--- src/rtl/alu_arb_if.sv ---
// Bundle of the two requester channels, the two response channels and the
// shared ALU connection used by alu_arb.
interface alu_arb_if;
  // Request side
  logic        req0_valid;
  logic        req1_valid;
  logic        req0_ready;
  logic        req1_ready;
  logic [31:0] req0_a;
  logic [31:0] req0_b;
  logic [31:0] req1_a;
  logic [31:0] req1_b;
  logic [3:0]  req0_op;
  logic [3:0]  req1_op;

  // Response side
  logic        resp0_valid;
  logic        resp1_valid;
  logic        resp0_ready;
  logic        resp1_ready;
  logic [31:0] resp_data;

  // Shared combinational ALU
  logic [31:0] alu_in0;
  logic [31:0] alu_in1;
  logic [3:0]  alu_op;
  logic [31:0] alu_out;

  // Arbiter side
  modport slave (
    input  req0_valid, req1_valid, req0_a, req0_b, req1_a, req1_b,
           req0_op, req1_op, resp0_ready, resp1_ready, alu_out,
    output req0_ready, req1_ready, resp0_valid, resp1_valid, resp_data,
           alu_in0, alu_in1, alu_op
  );

  // Requesters plus ALU (environment side)
  modport master (
    output req0_valid, req1_valid, req0_a, req0_b, req1_a, req1_b,
           req0_op, req1_op, resp0_ready, resp1_ready, alu_out,
    input  req0_ready, req1_ready, resp0_valid, resp1_valid, resp_data,
           alu_in0, alu_in1, alu_op
  );
endinterface

--- src/rtl/alu_arb.sv ---
// Round-robin arbiter sharing one combinational ALU between two requesters.
// One operation in flight: IDLE accepts, EXEC captures the ALU result,
// RESP holds the result until the owning requester takes it.
module alu_arb (
  input  logic      clk,
  input  logic      rst,
  alu_arb_if.slave  bus
);

  typedef enum logic [1:0] {
    IDLE = 2'd0,
    EXEC = 2'd1,
    RESP = 2'd2
  } state_t;

  state_t      state_q, state_d;
  logic        ptr_q, ptr_d;      // last requester granted (1 => req0 wins next tie)
  logic        owner_q, owner_d;  // requester owning the operation in flight
  logic [31:0] a_q, a_d;
  logic [31:0] b_q, b_d;
  logic [3:0]  op_q, op_d;
  logic [31:0] res_q, res_d;

  logic        grant0;
  logic        grant1;
  logic        resp_hs;

  // Round-robin winner among the currently valid requesters
  always_comb begin
    grant0 = bus.req0_valid & (~bus.req1_valid | ptr_q);
    grant1 = bus.req1_valid & (~bus.req0_valid | ~ptr_q);
  end

  // Response handshake only counts for the owner's ready
  always_comb begin
    resp_hs = 1'b0;
    if (state_q == RESP) begin
      resp_hs = owner_q ? bus.resp1_ready : bus.resp0_ready;
    end
  end

  // Next-state, register capture and handshake outputs
  always_comb begin
    state_d         = state_q;
    ptr_d           = ptr_q;
    owner_d         = owner_q;
    a_d             = a_q;
    b_d             = b_q;
    op_d            = op_q;
    res_d           = res_q;
    bus.req0_ready  = 1'b0;
    bus.req1_ready  = 1'b0;
    bus.resp0_valid = 1'b0;
    bus.resp1_valid = 1'b0;

    case (state_q)
      IDLE: begin
        bus.req0_ready = grant0;
        bus.req1_ready = grant1;
        if (grant0 || grant1) begin
          owner_d = grant1;
          ptr_d   = grant1;
          a_d     = grant1 ? bus.req1_a  : bus.req0_a;
          b_d     = grant1 ? bus.req1_b  : bus.req0_b;
          op_d    = grant1 ? bus.req1_op : bus.req0_op;
          state_d = EXEC;
        end
      end
      EXEC: begin
        res_d   = bus.alu_out;
        state_d = RESP;
      end
      RESP: begin
        bus.resp0_valid = ~owner_q;
        bus.resp1_valid = owner_q;
        if (resp_hs) begin
          state_d = IDLE;
        end
      end
      default: begin
        state_d = IDLE;
      end
    endcase
  end

  // State and datapath registers
  always_ff @(posedge clk or posedge rst) begin
    if (rst) begin
      state_q <= IDLE;
      ptr_q   <= 1'b1;
      owner_q <= 1'b0;
      a_q     <= '0;
      b_q     <= '0;
      op_q    <= '0;
      res_q   <= '0;
    end else begin
      state_q <= state_d;
      ptr_q   <= ptr_d;
      owner_q <= owner_d;
      a_q     <= a_d;
      b_q     <= b_d;
      op_q    <= op_d;
      res_q   <= res_d;
    end
  end

  // ALU is fed from the operand registers at all times
  always_comb begin
    bus.alu_in0   = a_q;
    bus.alu_in1   = b_q;
    bus.alu_op    = op_q;
    bus.resp_data = res_q;
  end

endmodule

--- src/flat_wrapper.sv ---
// flat-port wrapper written by rule: the top's interface ports become plain ports
module alu_arb_flat 
  (clk, rst, bus_req0_valid, bus_req1_valid, bus_req0_a, bus_req0_b, bus_req1_a, bus_req1_b, bus_req0_op, bus_req1_op, bus_resp0_ready, bus_resp1_ready, bus_alu_out, bus_req0_ready, bus_req1_ready, bus_resp0_valid, bus_resp1_valid, bus_resp_data, bus_alu_in0, bus_alu_in1, bus_alu_op);
  alu_arb_if bus_i ();
  input  logic clk;
  input  logic rst;
  input wire logic [$bits(bus_i.req0_valid)-1:0] bus_req0_valid;
  input wire logic [$bits(bus_i.req1_valid)-1:0] bus_req1_valid;
  input wire logic [$bits(bus_i.req0_a)-1:0] bus_req0_a;
  input wire logic [$bits(bus_i.req0_b)-1:0] bus_req0_b;
  input wire logic [$bits(bus_i.req1_a)-1:0] bus_req1_a;
  input wire logic [$bits(bus_i.req1_b)-1:0] bus_req1_b;
  input wire logic [$bits(bus_i.req0_op)-1:0] bus_req0_op;
  input wire logic [$bits(bus_i.req1_op)-1:0] bus_req1_op;
  input wire logic [$bits(bus_i.resp0_ready)-1:0] bus_resp0_ready;
  input wire logic [$bits(bus_i.resp1_ready)-1:0] bus_resp1_ready;
  input wire logic [$bits(bus_i.alu_out)-1:0] bus_alu_out;
  output wire logic [$bits(bus_i.req0_ready)-1:0] bus_req0_ready;
  output wire logic [$bits(bus_i.req1_ready)-1:0] bus_req1_ready;
  output wire logic [$bits(bus_i.resp0_valid)-1:0] bus_resp0_valid;
  output wire logic [$bits(bus_i.resp1_valid)-1:0] bus_resp1_valid;
  output wire logic [$bits(bus_i.resp_data)-1:0] bus_resp_data;
  output wire logic [$bits(bus_i.alu_in0)-1:0] bus_alu_in0;
  output wire logic [$bits(bus_i.alu_in1)-1:0] bus_alu_in1;
  output wire logic [$bits(bus_i.alu_op)-1:0] bus_alu_op;
  assign bus_i.req0_valid = bus_req0_valid;
  assign bus_i.req1_valid = bus_req1_valid;
  assign bus_i.req0_a = bus_req0_a;
  assign bus_i.req0_b = bus_req0_b;
  assign bus_i.req1_a = bus_req1_a;
  assign bus_i.req1_b = bus_req1_b;
  assign bus_i.req0_op = bus_req0_op;
  assign bus_i.req1_op = bus_req1_op;
  assign bus_i.resp0_ready = bus_resp0_ready;
  assign bus_i.resp1_ready = bus_resp1_ready;
  assign bus_i.alu_out = bus_alu_out;
  assign bus_req0_ready = bus_i.req0_ready;
  assign bus_req1_ready = bus_i.req1_ready;
  assign bus_resp0_valid = bus_i.resp0_valid;
  assign bus_resp1_valid = bus_i.resp1_valid;
  assign bus_resp_data = bus_i.resp_data;
  assign bus_alu_in0 = bus_i.alu_in0;
  assign bus_alu_in1 = bus_i.alu_in1;
  assign bus_alu_op = bus_i.alu_op;
  alu_arb u_core (.clk(clk), .rst(rst), .bus(bus_i));
endmodule
--- config.mk ---
export PLATFORM = ihp-sg13g2
export DESIGN_NAME = alu_arb_flat
export DESIGN_NICKNAME = d
export VERILOG_FILES = /design/src/rtl/alu_arb_if.sv /design/src/rtl/alu_arb.sv /design/src/flat_wrapper.sv
export SDC_FILE = /design/constraint.sdc
export NUM_CORES = 1
export LEC_CHECK = 0
export ABC_CLOCK_PERIOD_IN_PS = 2190
export BUFFER_PORTS_ARGS = -buffer_cell sg13g2_buf_2
export CAP_MARGIN = 5
export CORE_UTILIZATION = 40
export DETAILED_ROUTE_END_ITERATION = 8
export GPL_ROUTABILITY_DRIVEN = 0
export PLACE_DENSITY_LB_ADDON = 0.2
export SLEW_MARGIN = 20
export SYNTH_ARGS = -nofsm -noshare
export SYNTH_HDL_FRONTEND = slang
export SYNTH_SLANG_ARGS = --single-unit
--- constraint.sdc ---
create_clock -name clk -period 2.19 [get_ports clk]
set_input_delay 0.1095 -clock clk [delete_from_list [all_inputs] [get_ports clk]]
set_output_delay 0.1095 -clock clk [all_outputs]
set_load 0.05 [all_outputs]
## Yosys cells after proc, flatten, opt, wreduce, memory -nomap -nowiden

Index checks and enable logic that the tools add are counted.

| operators by class | value |
|---|---|
| eq/ne operators | 4 |
| multiplexer cells | 12 |
| bitwise logic cells | 8 |
| reductions and logical operators | 4 |

Operators with widths:

| cell | number |
|---|---|
| two-way mux 32 bit | 2 |
| two-way mux 1 bit | 6 |
| case mux 2 bit (3 select lines) | 1 |
| two-way mux 2 bit | 2 |
| two-way mux 4 bit | 1 |
| inequality test 2 x 1 -> 1 bit, second input constant | 2 |
| inverter 1 bit | 4 |
| AND reduction 2 bit | 2 |
| bitwise AND 1 bit | 2 |
| equality test 2 x 1 -> 1 bit, second input constant | 1 |
| equality test 2 bit, second input constant | 1 |
| logical NOT 2 bit | 1 |
| bitwise OR 1 bit | 2 |
| logical OR 1 bit | 1 |

| word-level totals | value |
|---|---|
| bits in registers | 104 |
| input bits | 174 |
| word-level logic and storage cells | 35 |

## Depth between registers and ports, before layout

Gate-level depths: netlist of run 1.

| logic depth | value |
|---|---|
| depth after elaboration | 6 |
| depth in mapped cells | 7 |
| depth with buffers taken out | 3 |

## Worst setup path after synthesis of run 1

OpenSTA, ideal clock, no wires.

| path | value |
|---|---|
| kind | reg-to-reg |
| from | register u_core.state_q[0] |
| to | register u_core.owner_q |
| setup time | 121 ps |
| data arrival time | 893 ps |
| data required time | 2069 ps |
| path slack | 1176 ps |
| stages on the path, launching flop included | 6 |
| path through | dfrbpq_1 or2_1 buf_4 buf_8 nor3_2 a21o_1 |

| on the way | value |
|---|---|
| longest elaborated chain between the ends | 2 |

RTL lines:

| what | line | RTL |
|---|---|---|
| start, declared | alu_arb.sv:16 | `state_t state_q, state_d;` |
| start signal, assigned | alu_arb.sv:97 | `state_q <= state_d;` |
| logical NOT 2 bit | alu_arb.sv:56 | `case (state_q)` |
| AND reduction 2 bit (no line) | n/a |  |
| end signal, assigned | alu_arb.sv:99 | `owner_q <= owner_d;` |
| end, declared | alu_arb.sv:18 | `logic owner_q, owner_d;` |

Every way passes these cells.
A chain may end at the register's enable or synchronous reset.

## Final worst setup path of run 1

| path | value |
|---|---|
| from | register u_core.state_q[1] |
| to | register u_core.b_q[15], in the netlist u_core.bus.alu_in1[15] |

| on the way | value |
|---|---|
| longest elaborated chain between the ends | 2 |

RTL lines:

| what | line | RTL |
|---|---|---|
| logical NOT 2 bit | alu_arb.sv:56 |  |
| AND reduction 2 bit (no line) | n/a |  |
| end signal, assigned | alu_arb.sv:93 | `b_q <= '0;` |
| end signal, assigned | alu_arb.sv:101 | `b_q <= b_d;` |
| end, declared | alu_arb.sv:20 | `logic [31:0] b_q, b_d;` |

Every way passes these cells.

==> flow_metrics.tcl, run 1 <==
set metrics [dict create \
    status "finished with violations" \
    violations "fanout limit" \
    min_period_ns 1.64 \
    ctsResizeCount 0 \
    path_cells "or2_1 -> buf_1 -> buf_1 -> buf_1 -> o21ai_1 -> nand3_1 -> dlygate4sd3_1" \
    slowest_delay_ns 0.37 \
    cp_num_cells 7 \
    overflow 0 \
    synth_ff_type "dfrbpq_1" \
    hpwl_mm 22.5 \
    hold_buffers 69 \
    synth-seq-cells 104 \
    min_path_cells 2 \
    wirelength_mm 29.0 \
    drc 0 \
    clock_skew_ns 0.00791 \
    pwr-share-comb_pct 42.4 \
    setup_viol 0 \
    worstPathRequired_ns 2.37 \
    cts_setup_buffers 0 \
    grt_pass1_wl_mm 42.9 \
    antenna_left 0 \
    htree_levels 4 \
    max_freq_ghz 0.611 \
    wl_metal3_mm 13.1 \
    path_delay_family "buffers and inverters" \
    netSwitchingPower_mw 3.76 \
    worstRegToRegCells 7 \
    pre_cts_ws_ns 0.885 \
    power.density_mw_per_mm2 723 \
    routedLengthmetal2_mm 15.2 \
    ys_warn_count 1 \
    globalRouteTotalUtil_pct 10.4 \
    avgRoutedWirePerCell_um 31.0 \
    start_kind "register" \
    stdcell_count 933 \
    worstPathMaxFanout 8 \
    reg2reg_from "u_core.state_q[1]$_DFFE_PP0P_" \
    dieWidth_um 191 \
    hold_viol_final 0 \
    finalCritPeriodShare_pct 74.7 \
    cts_buffers 17 \
    placed_cells 827 \
    start_util_pct 41.3 \
    drive_gt1_share_pct 32.2 \
    grt_max_degree 17 \
    p_clk_share_pct 16.3 \
    path_common_cell "buf_1" \
    dr.pass1.iters 6 \
    n_tap_cell 0 \
    topRoutingLayerUsed "Metal4" \
    die-area_mm2 0.0363 \
    synth_most_common_cell "nand4_1" \
    power.switching_fraction_pct 36.8 \
    worstPathArrival_ns 1.82 \
    netlist_top_cells_area "dfrbpq_1 (53%), nand4_1 (12%), o21ai_1 (6.5%), mux2_1 (6.2%), nand3_1 (5.1%)" \
    antenna_found_initial 0 \
    synth_cell_types 23 \
    syn2layout_area_growth_pct 46.0 \
    synth_fp_nets 686 \
    final_area_mm2 0.0141 \
    path_clk_slew_ns 0.03 \
    internal_power_mw 6.45 \
    path_buf_inv 4 \
    drt_iter0_drc 355 \
    via_per_inst 6.06 \
    synth_top_area_share_pct 52.6 \
    rsz0062_at_grt "false" \
    metal4WireLength_um 681 \
    cts_tree "built" \
    portBuffers 277 \
    finalSetupTns_ns 0 \
    rows 40 \
    die_h_um 191 \
    p_leak_nw 702 \
    clockBufferDepth 2 \
    synth_top_area_cell "dfrbpq_1" \
    placedInstanceArea_mm2 0.0120 \
    clk_latency_ns 0.30 \
    synthCells 512 \
    via_count 5656 \
    power.total_mw 10.2 \
    whs_ns 0.0126 \
    slowest_stage "dlygate4sd3_1" \
    final_util_pct 60.3 \
    layout.nets 1101 \
    synthTopCellsByCount "nand4_1 (108), dfrbpq_1 (104), o21ai_1 (69)" \
    pwr-share-seq_pct 41.3 \
    hp-start "bus_alu_out[4]" \
    worstMarginPinSlew_ns 0.379 \
    coreArea_mm2 0.0234 \
    drv_fanout 1 \
    end_kind "register" \
    netlist_area_mm2 0.00968 \
    cts_sinks 104 \
    ir_worst_vdd_mv 5.51 \
    ys_seq_area_share_pct 52.6 \
    timing.critical_path.from "u_core.state_q[1]$_DFFE_PP0P_" \
    grt_pass1_vias 5969 \
    antenna_cells 0 \
    maxCapViolations 0 \
    boundaryPins 278 \
    critical_path_class "register to register" \
    fin_ws_ns 0.554 \
    final_max_slew_viol_count 0 \
    synth_area_per_cell_um2 18.9 \
    timing.slew.headroom_pct 84.9 \
    root_buffer "buf_8" \
    min_path_type "input pin to register" \
]
[worst register-to-register path: cells and delay by family, from the launching register on]
kind | cells | stage delay, ns
compound gates | 1 | 0.11
buf+inv | 4 | 0.96
simple gates | 2 | 0.24
flops | 1 | 0.21
[worst paths after layout]
check / to / slack [ns]
worst max-delay path: u_core.bus.alu_in1[15]$_DFFE_PP0P_ / 0.55
worst min-delay path: u_core.bus.resp_data[4]$_DFFE_PP0P_ / 0.01
worst max register to register: u_core.bus.alu_in1[15]$_DFFE_PP0P_ / 0.55
worst min register to register: u_core.bus.alu_in0[0]$_DFFE_PP0P_ / 0.30
max in group asynchronous: u_core.bus.alu_in1[7]$_DFFE_PP0P_ / 1.39
min in group asynchronous: u_core.bus.resp_data[3]$_DFFE_PP0P_ / 0.10
[registers in the layout, summed over array words and instances, names as in the netlist]
register,count
u_core.bus.alu_in0,32
u_core.bus.alu_in1,32
u_core.bus.resp_data,32
u_core.bus.alu_op,4
u_core.state_q,2
u_core.owner_q,1
u_core.ptr_q,1
[area by class of cell]
| type | count | area (um2) |
|---|---|---|
| Clock inverter | 8 | 43.5 |
| Inverter | 20 | 109 |
| Fill cell | 1207 | 9310 |
| Sequential cell | 104 | 5090 |
| Timing Repair Buffer | 463 | 4600 |
| Clock buffer | 17 | 749 |
| Multi-Input combinational cell | 321 | 3530 |
[kinds of logic after synthesis]
kind of cell    count (synthesis)  share of synthesized area, %
mux                            33                          6.19
compound gates                 99                          10.4
buf+inv                        87                          10.9
flops                         104                          52.6
simple gates                  189                          19.9
[routing by layer]
layer | vias up | GRT usage [%]
Metal1 | 2853 | -
Metal2 | 2673 | 25.5
Metal3 | 130 | 16.7
Metal4 | 0 | 0.246
Metal5 | - | 0
[power by group through the flow]
stage,Combinational [mW],Clock [mW],Sequential (mW)
after floorplan,1.70,0,5.59
after global placement,4.04,0,4.21
after detailed placement,4.08,0,4.23
after CTS,4.28,1.69,4.21
after global routing,4.61,1.76,4.28
final,4.33,1.67,4.22
[cells in the final DEF (no fill, tap or decap)]
master / instances
nor2b_1: 2
nand2b_2: 1
buf_8: 1
dfrbpq_1: 104
and3_1: 1
a221oi_1: 14
a22oi_1: 14
dlygate4sd3_1: 81
nor2_1: 2
nor3_2: 1
nand4_1: 108
buf_16: 16
or2_1: 1
inv_1: 28
nand2b_1: 2
mux2_1: 33
buf_1: 103
nand2_1: 1
and2_1: 14
a21o_1: 2
o21ai_1: 69
nor2_2: 2
nand3_1: 54
buf_2: 279
(Power assumes the default switching activity.)
==> inputs of run 2 (changes only) <==
--- a/config.mk
+++ b/config.mk
@@ -5,7 +5,7 @@
 export SDC_FILE = /design/constraint.sdc
 export NUM_CORES = 1
 export LEC_CHECK = 0
-export ABC_CLOCK_PERIOD_IN_PS = 2190
+export ABC_CLOCK_PERIOD_IN_PS = 1400
 export BUFFER_PORTS_ARGS = -buffer_cell sg13g2_buf_2
 export CAP_MARGIN = 5
 export CORE_UTILIZATION = 40
==> constraint.sdc (replaced) <==
create_clock -name clk -period 1.4 [get_ports clk]
set_input_delay 0.07 -clock clk [delete_from_list [all_inputs] [get_ports clk]]
set_output_delay 0.07 -clock clk [all_outputs]
set_load 0.05 [all_outputs]
==> flow_metrics.tcl, run 2 (synthesis gave the netlist of run 1 again) <==
set metrics [dict create \
    multi_input_area_mm2 0.00354 \
    path_clk_slew_ns 0.03 \
    busiest_layer "Metal2" \
    dieWidth_um 191 \
    final_util_pct 66.2 \
    start_util_pct 41.3 \
    fin_ws_ns 0.0636 \
    rsz0062_at_grt "true" \
    rrSetupSlack_ns 0.06 \
    worstPathRequired_ns 1.58 \
    clk_latency_ns 0.29 \
    placedInstanceArea_mm2 0.0122 \
    grt_pass1_wl_mm 46.4 \
    finalSetupTns_ns 0 \
    p_leak_nw 653 \
    coreArea_mm2 0.0234 \
    grt_pass1_vias 6235 \
    worstMarginPinSlew_ns 0.255 \
    root_buffer "buf_8" \
    cts_tree "built" \
    via_count 6194 \
    cts_buffers 17 \
    power.total_mw 16.6 \
    via_per_inst 6.08 \
    setup_viol 0 \
    syn2layout_area_growth_pct 60.3 \
    timing.slew.headroom_pct 89.8 \
    gr-usage-metal2_pct 28.7 \
    fillers 1083 \
    worstPathArrival_ns 1.51 \
    maxCapViolations 0 \
    worstPathMaxFanout 8 \
    antenna_cells 0 \
    ir_worst_vdd_mv 18.4 \
    overflow 0 \
    drv_fanout 1 \
    grt_use_metal4_pct 0.602 \
    most-common-layout-cells "buf_2 (300), dlygate4sd3_1 (148), nand4_1 (108)" \
    end_kind "register" \
    layout.nets 1187 \
    drt_iter0_drc 534 \
    dr.pass1.iters 7 \
    die-area_mm2 0.0363 \
    rows 40 \
    grt_max_degree 17 \
    hpwl_mm 22.8 \
    start_kind "register" \
    drc 0 \
    final_max_slew_viol_count 0 \
    globalRouteTotalUtil_pct 11.2 \
    antenna_left 0 \
    cts_sinks 104 \
    violations "fanout limit" \
    n_tap_cell 0 \
    min_period_ns 1.34 \
    htree_levels 4 \
    final_area_mm2 0.0155 \
    portBuffers 277 \
    min_path_type "input pin to register" \
    hold_viol_final 0 \
    max_freq_ghz 0.748 \
    finalCritPeriodShare_pct 95.5 \
    avgRoutedWirePerCell_um 30.8 \
    pre_cts_ws_ns 0.259 \
    clock_skew_ns 0.00465 \
    antenna_found_initial 0 \
    boundaryPins 278 \
    mostFrequentLayoutCell "buf_2" \
    power.density_mw_per_mm2 1070 \
    status "finished with violations" \
    critical_path_class "register to register" \
    wirelength_mm 31.4 \
    clockBufferDepth 2 \
    metal3_usage_pct 17.0 \
    regArea_mm2 0.00510 \
    drive_gt1_share_pct 32.7 \
    die_h_um 191 \
]
run 2: cell count changes in the layout (fill, tap and decap cells not counted), sizes merged:
cell / previous run / this run
buf: 399 / 418
dlygate4sd3: 81 / 148
run 2: final timing paths:
path,from,endpoint,depth (start not counted)
hold reg to reg,u_core.bus.alu_in1[31]$_DFFE_PP0P_,u_core.bus.alu_in1[31]$_DFFE_PP0P_,2
hold / removal,bus_req1_a[18],u_core.bus.alu_in0[18]$_DFFE_PP0P_,3
setup reg to reg,u_core.state_q[1]$_DFFE_PP0P_,u_core.bus.alu_in0[12]$_DFFE_PP0P_,7
max in group asynchronous,rst,u_core.bus.resp_data[7]$_DFFE_PP0P_,4
setup / recovery,u_core.state_q[1]$_DFFE_PP0P_,u_core.bus.alu_in0[12]$_DFFE_PP0P_,7
min in group asynchronous,rst,u_core.bus.resp_data[4]$_DFFE_PP0P_,3
run 2: power by group:
part	internal, mW	switching, mW	total, mW
Sequential	6.05	0.576	6.63
Clock	1.73	0.872	2.60
Combinational	2.80	4.55	7.35
Total	10.6	6.00	16.6
run 2: per-layer routing:
metal   routed length [um]  vias up
Metal5                   0        -
Metal4                1510        0
Metal3               13500      264
Metal2               16400     2909
Metal1                   -     3021
run 2: final cells by class:
cell class | instances | share of cell area [%]
clock buffers | 17 | 4.83
clock inverters | 8 | 0.281
inverters | 20 | 0.713
multi-input cells | 321 | 22.8
repair buffers | 549 | 38.6
flip-flops and latches | 104 | 32.8
run 2: worst max-delay path, stage by stage, from the launching register on:
cell,delay (ns)
dfrbpq_2,0.19
nor2_2,0.14
buf_8,0.12
buf_4,0.11
buf_2,0.10
nand4_1,0.11
nand3_1,0.07
dlygate4sd3_1,0.37
run 2: stage by stage:
| stage | instances | hold slack [ns] |
|---|---|---|
| 2_1_floorplan | 512 | 0.180 |
| 3_3_place_gp | 836 | 0.248 |
| 3_5_place_dp | 837 | 0.250 |
| 4_1_cts | 1009 | 0.000122 |
| 5_1_grt | 1019 | 0.0143 |
| 6_report | 1019 | 0.00983 |
run 2: timing repair:
| action | 4_1_cts | 5_1_grt |
|---|---|---|
| gates resized for setup | 0 | 13 |
| setup buffers | 0 | 9 |
| hold buffers | 147 | 1 |
| hold endpoints to repair | 98 | 1 |
| setup endpoints to repair | 0 | 15 |
==> inputs of run 3 (changes only) <==
--- a/config.mk
+++ b/config.mk
@@ -5,10 +5,11 @@
 export SDC_FILE = /design/constraint.sdc
 export NUM_CORES = 1
 export LEC_CHECK = 0
-export ABC_CLOCK_PERIOD_IN_PS = 1400
+export ABC_CLOCK_PERIOD_IN_PS = 1700
 export BUFFER_PORTS_ARGS = -buffer_cell sg13g2_buf_2
-export CAP_MARGIN = 5
+export CAP_MARGIN = 0
 export CORE_UTILIZATION = 40
+export CTS_CLUSTER_SIZE = 5
 export DETAILED_ROUTE_END_ITERATION = 8
 export GPL_ROUTABILITY_DRIVEN = 0
 export PLACE_DENSITY_LB_ADDON = 0.2
==> constraint.sdc (replaced) <==
create_clock -name clk -period 1.7 [get_ports clk]
set_input_delay 0.085 -clock clk [delete_from_list [all_inputs] [get_ports clk]]
set_output_delay 0.085 -clock clk [all_outputs]
set_load 0.05 [all_outputs]
==> flow_metrics.tcl, run 3 (synthesis gave the netlist of run 1 again) <==
set metrics [dict create \
    setup_viol 0 \
    gr-usage-metal2_pct 26.2 \
    drc 0 \
    clockBufferDepth 2 \
    syn2layout_area_growth_pct 54.8 \
    clock_skew_ns 0.00533 \
    hpwl_mm 22.3 \
    die-area_mm2 0.0363 \
    grt_use_metal4_pct 0.528 \
    antenna_cells 0 \
    globalRouteTotalUtil_pct 10.6 \
    drive_gt1_share_pct 31.1 \
    ir_worst_vdd_mv 16.8 \
    clk_latency_ns 0.29 \
    power.density_mw_per_mm2 915 \
    worstMarginPinSlew_ns 0.373 \
    maxCapViolations 0 \
    antenna_found_initial 0 \
    avgRoutedWirePerCell_um 30.4 \
    root_buffer "buf_8" \
    finalCritPeriodShare_pct 92.4 \
    ctsResizeCount 0 \
    finalSetupTns_ns 0 \
    cts_setup_buffers 0 \
    htree_levels 4 \
    busiest_layer "Metal2" \
    dieWidth_um 191 \
    portBuffers 277 \
    cts_tree "built" \
    drv_fanout 1 \
    routedLengthmetal2_mm 15.6 \
    layout.nets 1153 \
    boundaryPins 278 \
    overflow 0 \
    critical_path_class "register to register" \
    violations "fanout limit" \
    path_clk_slew_ns 0.03 \
    start_util_pct 41.3 \
    most-common-layout-cells "buf_2 (281), dlygate4sd3_1 (130), nand4_1 (108)" \
    cts_buffers 17 \
    dr.pass1.iters 5 \
    hold_viol_final 0 \
    grt_max_degree 17 \
    wirelength_mm 30.0 \
    grt_pass1_wl_mm 43.9 \
    p_leak_nw 671 \
    coreArea_mm2 0.0234 \
    worstPathMaxFanout 8 \
    rows 40 \
    die_h_um 191 \
    grt_pass1_vias 6097 \
    whs_ns 0.00416 \
    final_max_slew_viol_count 0 \
    metal4WireLength_um 970 \
    min_path_type "input pin to register" \
    cts_sinks 104 \
    via_count 5880 \
    rsz0062_at_grt "false" \
    mostFrequentLayoutCell "buf_2" \
    timing.slew.headroom_pct 85.1 \
    worstPathRequired_ns 1.87 \
    via_per_inst 5.97 \
    worstPathArrival_ns 1.74 \
    n_tap_cell 0 \
    end_kind "register" \
    wl_metal3_mm 13.4 \
    drt_iter0_drc 387 \
    metal3_usage_pct 16.8 \
    max_freq_ghz 0.637 \
    antenna_left 0 \
    status "finished with violations" \
    min_period_ns 1.57 \
    final_util_pct 63.9 \
    start_kind "register" \
]
## run 3: changes by cell type in the layout (fill, tap and decap cells not counted)
cell / change
buf_2: -19
dfrbpq_2: -1
buf_8: -5
or2_2: -1
dlygate4sd3_1: -18
nand2_1: +1
buf_1: +8
or2_1: +1
dfrbpq_1: +1
nand2_2: -1
## run 3: final cells by class
cell class                      count  area [um2]
Sequential cell                   104        5090
Fill cell                        1138        8460
Clock inverter                      8        43.5
Inverter                           20         111
Timing Repair Buffer              515        5460
Multi-Input combinational cell    321        3530
Clock buffer                       17         749
## run 3: metal layers
metal / vias to the layer above / part of all wire (%)
Metal5: - / 0
Metal4: 0 / 3.2
Metal3: 183 / 45
Metal2: 2739 / 52
Metal1: 2958 / -
## run 3: report_power, final
part	internal (mW)	switching, mW
Clock	1.42	0.733
Combinational	2.35	3.76
Sequential	4.98	0.463
## run 3: worst max-delay path, stage by stage, from the launching register on
cell and delay, ns:
dfrbpq_1 0.21, nand2_1 0.27, buf_1 0.21, buf_1 0.17
nand4_1 0.09, nand3_1 0.10, dlygate4sd3_1 0.40
## run 3: metrics by stage
step / setup WS (ns) / std cells / instance area, um2 / total power [mW]
2_1_floorplan: 0.497 / 512 / 9680 / 9.38
3_3_place_gp: 0.524 / 830 / 12100 / 10.7
3_5_place_dp: 0.483 / 830 / 12100 / 10.8
4_1_cts: 0.117 / 984 / 15000 / 13.6
5_1_grt: 0.0233 / 985 / 15000 / 14.3
6_report: 0.130 / 985 / 15000 / 13.7
## run 3: repair_timing
| action | 4_1_cts | 5_1_grt |
|---|---|---|
| hold buffers | 129 | 1 |
| hold endpoints to repair | 93 | 1 |
| endpoints found under the setup margin | 0 | 0 |
## run 3: worst paths after layout
path	from	to	slack, ns	depth (start not counted)
worst max-delay path	u_core.ptr_q$_DFFE_PP1P_	u_core.bus.alu_in0[22]$_DFFE_PP0P_	0.13	6
worst min-delay path	bus_req1_b[19]	u_core.bus.alu_in1[19]$_DFFE_PP0P_	0.004	3
worst max register to register	u_core.ptr_q$_DFFE_PP1P_	u_core.bus.alu_in0[22]$_DFFE_PP0P_	0.13	6
worst min register to register	u_core.bus.alu_in0[8]$_DFFE_PP0P_	u_core.bus.alu_in0[8]$_DFFE_PP0P_	0.30	2
max in group asynchronous	rst	u_core.bus.alu_in1[28]$_DFFE_PP0P_	1.12	5
min in group asynchronous	rst	u_core.bus.alu_in0[9]$_DFFE_PP0P_	0.15	3
